**src/rtl/simd_pkg.sv**
```systemverilog
// Shared types for the SIMD add/sub front end: lane modes, data width and
// the request bundle carried from the grant mux into the lane ALU.
package simd_pkg;

  localparam int DATA_W = 16;

  typedef enum logic [1:0] {
    MODE_Q    = 2'b00,  // four 4-bit lanes
    MODE_O    = 2'b01,  // two 8-bit lanes
    MODE_H    = 2'b10,  // one 16-bit lane
    MODE_RSVD = 2'b11   // treated as MODE_H
  } mode_e;

  typedef struct packed {
    logic [DATA_W-1:0] a;
    logic [DATA_W-1:0] b;
    mode_e             mode;
    logic              sub;
  } simd_req_t;

endpackage

```
**src/rtl/simd_lane_alu.sv**
```systemverilog
// Combinational packed-SIMD add/sub. Built as a chain of 4-bit nibble adders;
// the mode decides at which nibbles the chain restarts with the lane carry-in,
// so no carry or borrow leaks across a lane boundary.
module simd_lane_alu
  import simd_pkg::*;
(
  input  logic [DATA_W-1:0] a,
  input  logic [DATA_W-1:0] b,
  input  mode_e             mode,
  input  logic              sub,
  output logic [DATA_W-1:0] y
);

  localparam int NIB = DATA_W / 4;

  logic [NIB-1:0]    lane_start;
  logic [DATA_W-1:0] b_eff;
  logic              carry;
  logic [4:0]        nsum;

  // Per-nibble add with the carry chain broken at each lane's first nibble;
  // subtraction is A + ~B + 1 with the +1 injected at every lane start.
  always_comb begin
    b_eff = sub ? ~b : b;
    for (int i = 0; i < NIB; i++)
      lane_start[i] = (i == 0) || (mode == MODE_Q) || ((mode == MODE_O) && (i % 2 == 0));
    y     = '0;
    carry = sub;
    nsum  = '0;
    for (int i = 0; i < NIB; i++) begin
      if (lane_start[i]) carry = sub;
      nsum       = {1'b0, a[4*i +: 4]} + {1'b0, b_eff[4*i +: 4]} + {4'b0, carry};
      y[4*i +: 4] = nsum[3:0];
      carry      = nsum[4];
    end
  end

endmodule

```
**src/rtl/simd_add_arbiter.sv**
```systemverilog
// Round-robin front end sharing one SIMD add/sub unit among NREQ requesters,
// feeding a single-entry result register with pass-through on res_ready.
module simd_add_arbiter
  import simd_pkg::*;
#(
  parameter int NREQ = 4,
  parameter int IDW  = $clog2(NREQ)
) (
  input  logic                           clk,
  input  logic                           rst,
  input  logic [NREQ-1:0]                req_valid,
  output logic [NREQ-1:0]                req_ready,
  input  logic [NREQ-1:0][DATA_W-1:0]    req_a,
  input  logic [NREQ-1:0][DATA_W-1:0]    req_b,
  input  logic [NREQ-1:0][1:0]           req_mode,
  input  logic [NREQ-1:0]                req_sub,
  output logic                           res_valid,
  input  logic                           res_ready,
  output logic [DATA_W-1:0]              res_data,
  output logic [IDW-1:0]                 res_id
);

  localparam logic [IDW:0] NREQ_W = (IDW+1)'(NREQ);
  localparam logic [IDW-1:0] LAST = IDW'(NREQ - 1);

  logic                stage_free;
  logic                grant;
  logic [2*NREQ-1:0]   dbl;
  logic [NREQ-1:0]     rot;
  logic [IDW-1:0]      enc;
  logic [IDW:0]        sum;
  logic [IDW-1:0]      gnt_id;
  logic [IDW-1:0]      rr_ptr;
  simd_req_t           sel;
  logic [DATA_W-1:0]   alu_y;

  assign stage_free = !res_valid || res_ready;

  // Rotate valids so rr_ptr sits at bit 0, pick the lowest set bit, then add
  // rr_ptr back (mod NREQ) to recover the absolute requester index.
  always_comb begin
    dbl = {req_valid, req_valid} >> rr_ptr;
    rot = dbl[NREQ-1:0];
    enc = '0;
    for (int k = NREQ - 1; k >= 0; k--)
      if (rot[k]) enc = IDW'(k);
    sum    = {1'b0, rr_ptr} + {1'b0, enc};
    gnt_id = (sum >= NREQ_W) ? IDW'(sum - NREQ_W) : sum[IDW-1:0];
    // rst gating keeps req_ready low for the whole reset window
    grant     = (|req_valid) && stage_free && !rst;
    req_ready = grant ? (NREQ'(1) << gnt_id) : '0;
  end

  // Grant mux: route the winning requester's operands to the single ALU.
  always_comb begin
    sel.a    = req_a[gnt_id];
    sel.b    = req_b[gnt_id];
    sel.mode = mode_e'(req_mode[gnt_id]);
    sel.sub  = req_sub[gnt_id];
  end

  simd_lane_alu u_alu (
    .a    (sel.a),
    .b    (sel.b),
    .mode (sel.mode),
    .sub  (sel.sub),
    .y    (alu_y)
  );

  // Result register and round-robin pointer; pointer only moves on a grant.
  always_ff @(posedge clk or posedge rst) begin
    if (rst) begin
      res_valid <= 1'b0;
      res_data  <= '0;
      res_id    <= '0;
      rr_ptr    <= '0;
    end else if (grant) begin
      res_valid <= 1'b1;
      res_data  <= alu_y;
      res_id    <= gnt_id;
      rr_ptr    <= (gnt_id == LAST) ? '0 : gnt_id + 1'b1;
    end else if (stage_free) begin
      res_valid <= 1'b0;
    end
  end

endmodule

```
**config.mk**
```make
export PLATFORM = asap7
export DESIGN_NAME = simd_add_arbiter
export DESIGN_NICKNAME = d
export VERILOG_FILES = /design/src/rtl/simd_pkg.sv /design/src/rtl/simd_lane_alu.sv /design/src/rtl/simd_add_arbiter.sv
export SDC_FILE = /design/constraint.sdc
export NUM_CORES = 1
export LEC_CHECK = 0
export BUFFER_PORTS_ARGS = -buffer_cell BUFx2_ASAP7_75t_R
export CORE_MARGIN = 2
export CORE_UTILIZATION = 55
export CORNER = WC
export DETAILED_ROUTE_END_ITERATION = 8
export GPL_TIMING_DRIVEN = 1
export PLACE_DENSITY = 0.88
export SYNTH_ARGS = -nofsm -noshare
export SYNTH_HDL_FRONTEND = slang
export SYNTH_HIERARCHICAL = 1
export SYNTH_MINIMUM_KEEP_SIZE = 0
export SYNTH_SLANG_ARGS = --single-unit
```
**constraint.sdc**
```tcl
# times in ps, capacitances in fF
create_clock -name clk -period 3400 [get_ports clk]
set_input_delay 850 -clock clk [delete_from_list [all_inputs] [get_ports clk]]
set_output_delay 850 -clock clk [all_outputs]
set_load 0.5 [all_outputs]
```
Word-level counts from Yosys, hierarchy flattened --
Cells that the tools add are included.
Storage, ports and cells: flip-flop bits (word level) 21, input port bits 147, output and inout port bits 23, logic and storage cells 52
Operators by class: add/sub/neg operators 11, $lt $le $gt $ge 2, equal/unequal tests 2, shift operators 2, mux-type cells 21, bitwise gates (word level) 1, reductions and logical operators 9
Operators with widths (number):
- $bmux 16 s2 | 2
- $mux 16 | 3
- $not 16->16 | 1
- $add 4x4->5 | 3
- $add 5x1->5 | 3
- $mux 2 | 7
- $shr 8x2->4 | 1
- $mux 1 | 6
- $add 4x1->4 | 1
- $add 4x4->4 | 1
- $bmux 2 s2 | 1
- $mux 4 | 1
- $reduce_or 4->1 | 1
- $shl 1x2->4 const A | 1
- $add 2x2->3 | 1
- $ge 3x3->1 const B | 1
- $lt 2x3->1 const B | 1
- $add 2x1->2 const B | 1
- $bmux 1 s2 | 1
- $eq 2x1->1 const B | 1
- $eq 2x2->1 const B | 1
- $logic_and 1x1->1 | 2
- $logic_not 1->1 | 2
- $logic_not 2->1 | 1
- other kinds (3) | 4

Depth between registers and ports, before layout --
Gate-level depths: netlist of the first run.
depth after elaboration 20, gate-level depth with buffers 38, depth with buffers taken out 34

Cells and area by module --
The synthesis of the first run kept the hierarchy.
Modules (own cells, without submodules):
- simd_add_arbiter | times used 1, cells each 326, area each 45.665 um2, seq. area each 7.961 um2
- simd_lane_alu | times used 1, cells each 90, area each 10.804 um2, seq. area each 0.000 um2

Worst setup path before layout of the first run --
Ideal clock, no wire load.
path type in2reg, start point input port req_valid[0], end point register res_data[14], library setup time 34.1 ps, data arrival time 2307.3 ps, data required time 3365.9 ps, setup slack 1058.6 ps, stages 38, path buffers 5, cells stage by stage BUFx3 > OR3x1 > OA211x2 > BUFx6f > NOR2x2 > BUFx3 > AND2x2 > OA31x2 > BUFx12f > BUFx2 > XOR2x2 > FAx1 > INVx1 > MAJx2 > AO21x1 > AO21x1 > OAI21x1 > FAx1 > [... 2 more ...] > MAJx2 > AO21x1 > OAI21x1 > AO22x1 > FAx1 > INVx1 > FAx1 > MAJx2 > AO21x1 > OA21x2 > OA22x2 > FAx1 > INVx1 > FAx1 > XNOR2x2 > XNOR2x2 > OR2x2 > OA21x2
RTL lines:
- start, declared | RTL line simd_add_arbiter.sv:11 | input logic [NREQ-1:0] req_valid,
- end signal, assigned | RTL line simd_add_arbiter.sv:79 | res_data <= alu_y;
- end, declared | RTL line simd_add_arbiter.sv:19 | output logic [DATA_W-1:0] res_data,

==> results of run 1 <==
## Yosys cell counts (10+ instances only)
library cell	count	area share, %
AND2x2	64	9.9
AO211x2	35	14
INVx1	45	3.5
XNOR2x2	12	3.4
DFFASRHQNx1	21	14
OA21x2	64	12
FAx1	10	3.6
BUFx2	20	2.6
OA31x2	35	14
OR2x2	17	2.6
XOR2x2	13	3.7
## critical path: cells and delay by family
kind	cells	cell delay (ps)
xor gates and xnor gates	2	90
adders and majority gates	10	475
buffers and inverters	6	248
AOI/OAI and AO/OA	14	637
and+or+nand+nor	3	216
## routing by layer
metal / share of wire, % / up-vias / GRT usage [%] / wire length, microns
M1: - / 1711 / - / -
M2: 31 / 2270 / 15.5 / 462
M3: 42 / 329 / 15.9 / 623
M4: 14 / 120 / 5.29 / 212
M5: 12 / 2 / 5.96 / 174
M6: 0 / 0 / 0 / 0
M7: 0 / - / 0 / 0
## final cells by class
class	instances	area (sq um)	area share, %
repair buffers	173	12.6	18.4
tie cells	21	0.919	1.34
flip-flops and latches	21	7.96	11.6
inverters	45	1.97	2.87
multi-input cells	314	42.7	62.2
clock buffers	4	0.423	0.615
well taps	72	2.10	3.06
## path summary, 6_finish.rpt
path	end	start	slack, ps	cells after the start
min in group asynchronous	res_id[0]$_DFFE_PP0P_	rst	825	3
worst min register to register	res_id[0]$_DFFE_PP0P_	res_id[0]$_DFFE_PP0P_	84	1
max in group asynchronous	res_data[4]$_DFFE_PP0P_	rst	2533	3
worst min-delay path	res_id[0]$_DFFE_PP0P_	res_id[0]$_DFFE_PP0P_	84	1
worst max register to register	res_data[14]$_DFFE_PP0P_	rr_ptr[1]$_DFFE_PP0P_	1581	34
worst max-delay path	res_data[14]$_DFFE_PP0P_	req_valid[0]	913	35
## cells by family (layout without fill, tap and decap cells)
kind of cell | Yosys count | in the layout | share of synthesized area (%)
DFF | 21 | 21 | 14.1
and+or+nand+nor | 116 | 116 | 19.1
other | 1 | 21 | 0.0775
xor gates and xnor gates | 26 | 26 | 7.41
buffers and inverters | 80 | 222 | 10.2
adders and majority gates | 13 | 13 | 4.31
AOI/OAI and AO/OA | 159 | 159 | 44.8
## registers in the layout, indices dropped and copies added, names as in the netlist
name and cells:
res_data 16, res_id 2, res_valid 1, rr_ptr 2
## report_power, final
| group | internal (uW) | switching, uW | leakage [uW] | total (uW) |
|---|---|---|---|---|
| registers | 10.3 | 1.36 | 0.0551 | 11.7 |
| clock network | 1.68 | 1.77 | 0.00707 | 3.45 |
| logic | 64.5 | 48.2 | 0.617 | 113 |
| total | 76.5 | 51.3 | 0.679 | 128 |
## per-stage QoR
stage | instance area, sq um | utilization (%) | instances | worst slack [ps]
2_1_floorplan | 57.3 | - | 436 | 1059
3_3_place_gp | 68.3 | 69.9 | 646 | 875
3_5_place_dp | 68.3 | 69.9 | 646 | 840
4_1_cts | 68.7 | 70.4 | 650 | 921
5_1_grt | 68.7 | 70.4 | 650 | 864
6_report | 68.7 | 70.4 | 650 | 913
## cell usage in the layout, fill, tap and decap left out, types with 2 or more instances in the layout
master,n
AND2x4,7
AND2x2,64
XNOR2x2,12
FAx1,10
OAI21x1,8
AND3x1,8
DFFASRHQNx1,21
OA211x2,4
TIEHIx1,21
OA31x2,35
OR3x1,7
AOI21x1,2
OR2x2,17
XOR2x2,13
BUFx2,175
AO21x1,6
OA21x2,64
AO211x2,35
INVx1,45
NAND2x1,8
MAJx2,3
==> results.sh, run 1 <==
export IMPL_ys_ff_latch=21
export IMPL_die_x_microns=14.1
export IMPL_start_util_pct=57.8
export IMPL_fin_crit_sh_pct=73.2
export IMPL_io_pins=170
export IMPL_relSlewSlack_pct=17.7
export IMPL_drt_iter0_markers=79
export IMPL_finalClockSkew_ps=6.13
export IMPL_grt_pass1_wl_mm=2.20
export IMPL_cts_num_sinks=21
export IMPL_outcome="finished clean"
export IMPL_rsz0062_at_grt="false"
export IMPL_max_cap_violations=0
export IMPL_die_h_microns=14.1
export IMPL_yosys_warnings=33
export IMPL_grt_max_degree=44
export IMPL_synth_area_sq_um=56.5
export IMPL_grt_pass1_vias=4374
export IMPL_slew_viol_final=0
export IMPL_vdd_drop_max_mv=0.873
export IMPL_gp_congestion=0.608
export IMPL_gr_total_overflow=0
export IMPL_cts_buffers=3
export IMPL_vias=4432
export IMPL_power_density_nw_per_um2=1870
export IMPL_syn_instance_count=416
export IMPL_cts_tree="done"
export IMPL_critPathSlowestCell="NOR2x2"
export IMPL_min_period_ps=2487
export IMPL_routedWlPerCell_microns=2.26
export IMPL_critPathRequiredTime_ps=3445
export IMPL_diodes=0
export IMPL_finalPower_uw=128
export IMPL_max_freq_mhz=402
export IMPL_path_common_cell="FAx1"
export IMPL_p_leak_uw=0.679
export IMPL_clk_latency_ps=70
export IMPL_fin_hold_ws_ps=83.6
export IMPL_final_fill_count=465
export IMPL_worstPathMaxFanout=43
export IMPL_via_per_inst=6.82
export IMPL_fin_nets=736
export IMPL_placement_rows=36
export IMPL_ctsResizeCount=0
export IMPL_drt_pass1_iterations=2
export IMPL_cts_setup_buffers=0
export IMPL_hold_path_class="register to register"
export IMPL_crit_arrival_ps=2532
export IMPL_tns_ps=0
export IMPL_area_growth_pct=21.7
export IMPL_htree_num_levels=1
export IMPL_core_area_sq_um=97.6
export IMPL_synth_async_reset_ratio_pct=100
export IMPL_hpwl_mm=1.29
export IMPL_drive_above_1_share_pct=75.3
export IMPL_clk_pin_slew_ps=56
export IMPL_ys_types=36
export IMPL_ys_flop_type="DFFASRHQNx1"
export IMPL_syn_mean_instance_area_sq_um=0.136
export IMPL_port_buffers=169
export IMPL_setup_viol=0
export IMPL_startpoint_type="input port"
export IMPL_grt_usage_pct=8.61
export IMPL_seq_area_frac_synth_pct=14.1
export IMPL_worstSetupPathType="input port to register"
export IMPL_clk_path_buf_depth=2
export IMPL_routed_wl_mm=1.47
export IMPL_postRouteAntennaNets=0
export IMPL_drc=0
export IMPL_hold_viol_final=0
export IMPL_worst_pin_slew_ps=263
export IMPL_endpoint_kind="register"
export IMPL_critPathMaxStageDelay_ps=142
export IMPL_cts_hold_buf=0
export IMPL_cts_root_buffer="BUFx2"
export IMPL_dieArea_sq_um=200
No activity file was read; power rests on OpenSTA's default activity.
==> run 2, diff against run 1 <==
CORE_UTILIZATION = 47   (was 55)
PLACE_DENSITY = 0.8   (was 0.88)
clock period = 2050 ps   (was 3400 ps; I/O delays follow)
==> results.sh, run 2 (synthesized netlist as in run 1, its figures left out) <==
export IMPL_outcome="finished clean"
export IMPL_worstPathMaxFanout=26
export IMPL_gp_congestion=0.582
export IMPL_grt_usage_pct=8.07
export IMPL_power_density_nw_per_um2=3070
export IMPL_p_leak_uw=0.686
export IMPL_vdd_drop_max_mv=1.49
export IMPL_path_buf_inv=6
export IMPL_tns_ps=0
export IMPL_hold_viol_final=0
export IMPL_startpoint_type="input port"
export IMPL_drive_above_1_share_pct=75.6
export IMPL_postRouteAntennaNets=0
export IMPL_cts_num_sinks=21
export IMPL_port_buffers=169
export IMPL_cts_buffers=3
export IMPL_regMostFlops="res_data"
export IMPL_ctsResizeCount=0
export IMPL_routedWlPerCell_microns=2.32
export IMPL_clk_pin_slew_ps=37
export IMPL_drt_iter0_markers=53
export IMPL_max_cap_violations=0
export IMPL_endpoint_kind="register"
export IMPL_final_fill_count=643
export IMPL_crit_arrival_ps=1965
export IMPL_min_period_ps=1915
export IMPL_area_growth_pct=22.9
export IMPL_vias=4483
export IMPL_grt_pass1_wl_mm=2.35
export IMPL_fin_hold_ws_ps=87.2
export IMPL_placement_rows=40
export IMPL_rsz0062_at_grt="false"
export IMPL_final_cell_mix="BUFx2, OA21x2, AND2x2"
export IMPL_cts_setup_buffers=0
export IMPL_finalClockSkew_ps=4.55
export IMPL_fin_nets=743
export IMPL_largest_reg_flops=16
export IMPL_grt_pass1_vias=4486
export IMPL_worst_pin_slew_ps=185
export IMPL_worstSetupPathType="input port to register"
export IMPL_layout_commonest_cell="BUFx2"
export IMPL_max_freq_mhz=522
export IMPL_die_h_microns=15.0
export IMPL_dp_slack_ps=56.8
export IMPL_core_area_sq_um=118
export IMPL_clk_path_buf_depth=2
export IMPL_die_x_microns=15.0
export IMPL_fin_crit_sh_pct=93.4
export IMPL_critPathSlowestCell="OA211x2"
export IMPL_critPathTopFamily="compound AO/OA/AOI/OAI gates"
export IMPL_setup_ws_ps=135
export IMPL_drc=0
export IMPL_relSlewSlack_pct=42.3
export IMPL_setup_viol=0
export IMPL_path_common_cell="FAx1"
export IMPL_cts_hold_buf=0
export IMPL_diodes=0
export IMPL_io_pins=170
export IMPL_htree_num_levels=1
export IMPL_clk_latency_ps=76
export IMPL_critPathMaxStageDelay_ps=82
export IMPL_routed_wl_mm=1.54
export IMPL_hold_path_class="register to register"
export IMPL_top_regs="res_data: 16 flops, res_id: 2 flops, rr_ptr: 2 flops"
export IMPL_hpwl_mm=1.38
export IMPL_dieArea_sq_um=224
export IMPL_cts_tree="done"
export IMPL_via_per_inst=6.74
export IMPL_start_util_pct=47.9
export IMPL_gr_total_overflow=0
export IMPL_drt_pass1_iterations=3
export IMPL_cts_root_buffer="BUFx4"
export IMPL_critPathRequiredTime_ps=2100
export IMPL_grt_max_degree=38
export IMPL_slew_viol_final=0
==> run 2: cell types whose count changed in the layout (fill, tap and decap cells not counted), sizes merged <==
cell  delta
BUF      +7
==> run 2: worst reg2reg max path: cells and delay by family (launching register included) <==
| kind | cells | stage delay [ps] |
|---|---|---|
| AOI/OAI and AO/OA | 15 | 562 |
| buffers and inverters | 5 | 197 |
| xor gates and xnor gates | 2 | 108 |
| DFF | 1 | 136 |
| and+or+nand+nor | 3 | 108 |
| adders and majority gates | 10 | 450 |
==> run 2: power by group <==
part           internal, uW  switching, uW  leakage [uW]
Combinational           107           80.6         0.625
Clock                  2.44           2.94       0.00589
Sequential             17.1           2.11        0.0551
==> run 2: path summary, 6_finish.rpt <==
| path | depth (start not counted) | slack (ps) | start | endpoint |
|---|---|---|---|---|
| min in group asynchronous | 3 | 489 | rst | res_data[13]$_DFFE_PP0P_ |
| max in group asynchronous | 3 | 1523 | rst | res_data[0]$_DFFE_PP0P_ |
| worst max register to register | 35 | 468 | rr_ptr[1]$_DFFE_PP0P_ | res_data[14]$_DFFE_PP0P_ |
| worst max-delay path | 36 | 135 | req_valid[0] | res_data[14]$_DFFE_PP0P_ |
| worst min-delay path | 1 | 87 | res_id[0]$_DFFE_PP0P_ | res_id[0]$_DFFE_PP0P_ |
| worst min register to register | 1 | 87 | res_id[0]$_DFFE_PP0P_ | res_id[0]$_DFFE_PP0P_ |
==> run 2: layer usage <==
metal / up-vias / wire (microns) / GRT usage [%]
M4: 115 / 197 / 4.48
M5: 0 / 142 / 4.34
M3: 328 / 725 / 16.2
M7: - / 0 / 0
M6: 0 / 0 / 0
M1: 1723 / - / -
M2: 2317 / 478 / 14.6
==> run 2: cell type report <==
class,count,area [sq um],share of cell area [%]
sequential,21,7.96,11.5
multi-input combinational,314,42.7,61.5
inverter,45,1.97,2.84
clock buffer,4,0.379,0.546
tap,80,2.33,3.36
tie,21,0.919,1.32
timing repair buffer,180,13.2,18.9
==> run 2: per-stage QoR <==
stage	cells	cell area (sq um)	power, uW	util, %
2_1_floorplan	436	57.3	193	-
6_report	665	69.4	213	58.9
3_3_place_gp	661	69.0	205	58.6
4_1_cts	665	69.4	214	58.9
3_5_place_dp	661	69.0	209	58.6
5_1_grt	665	69.4	223	58.9
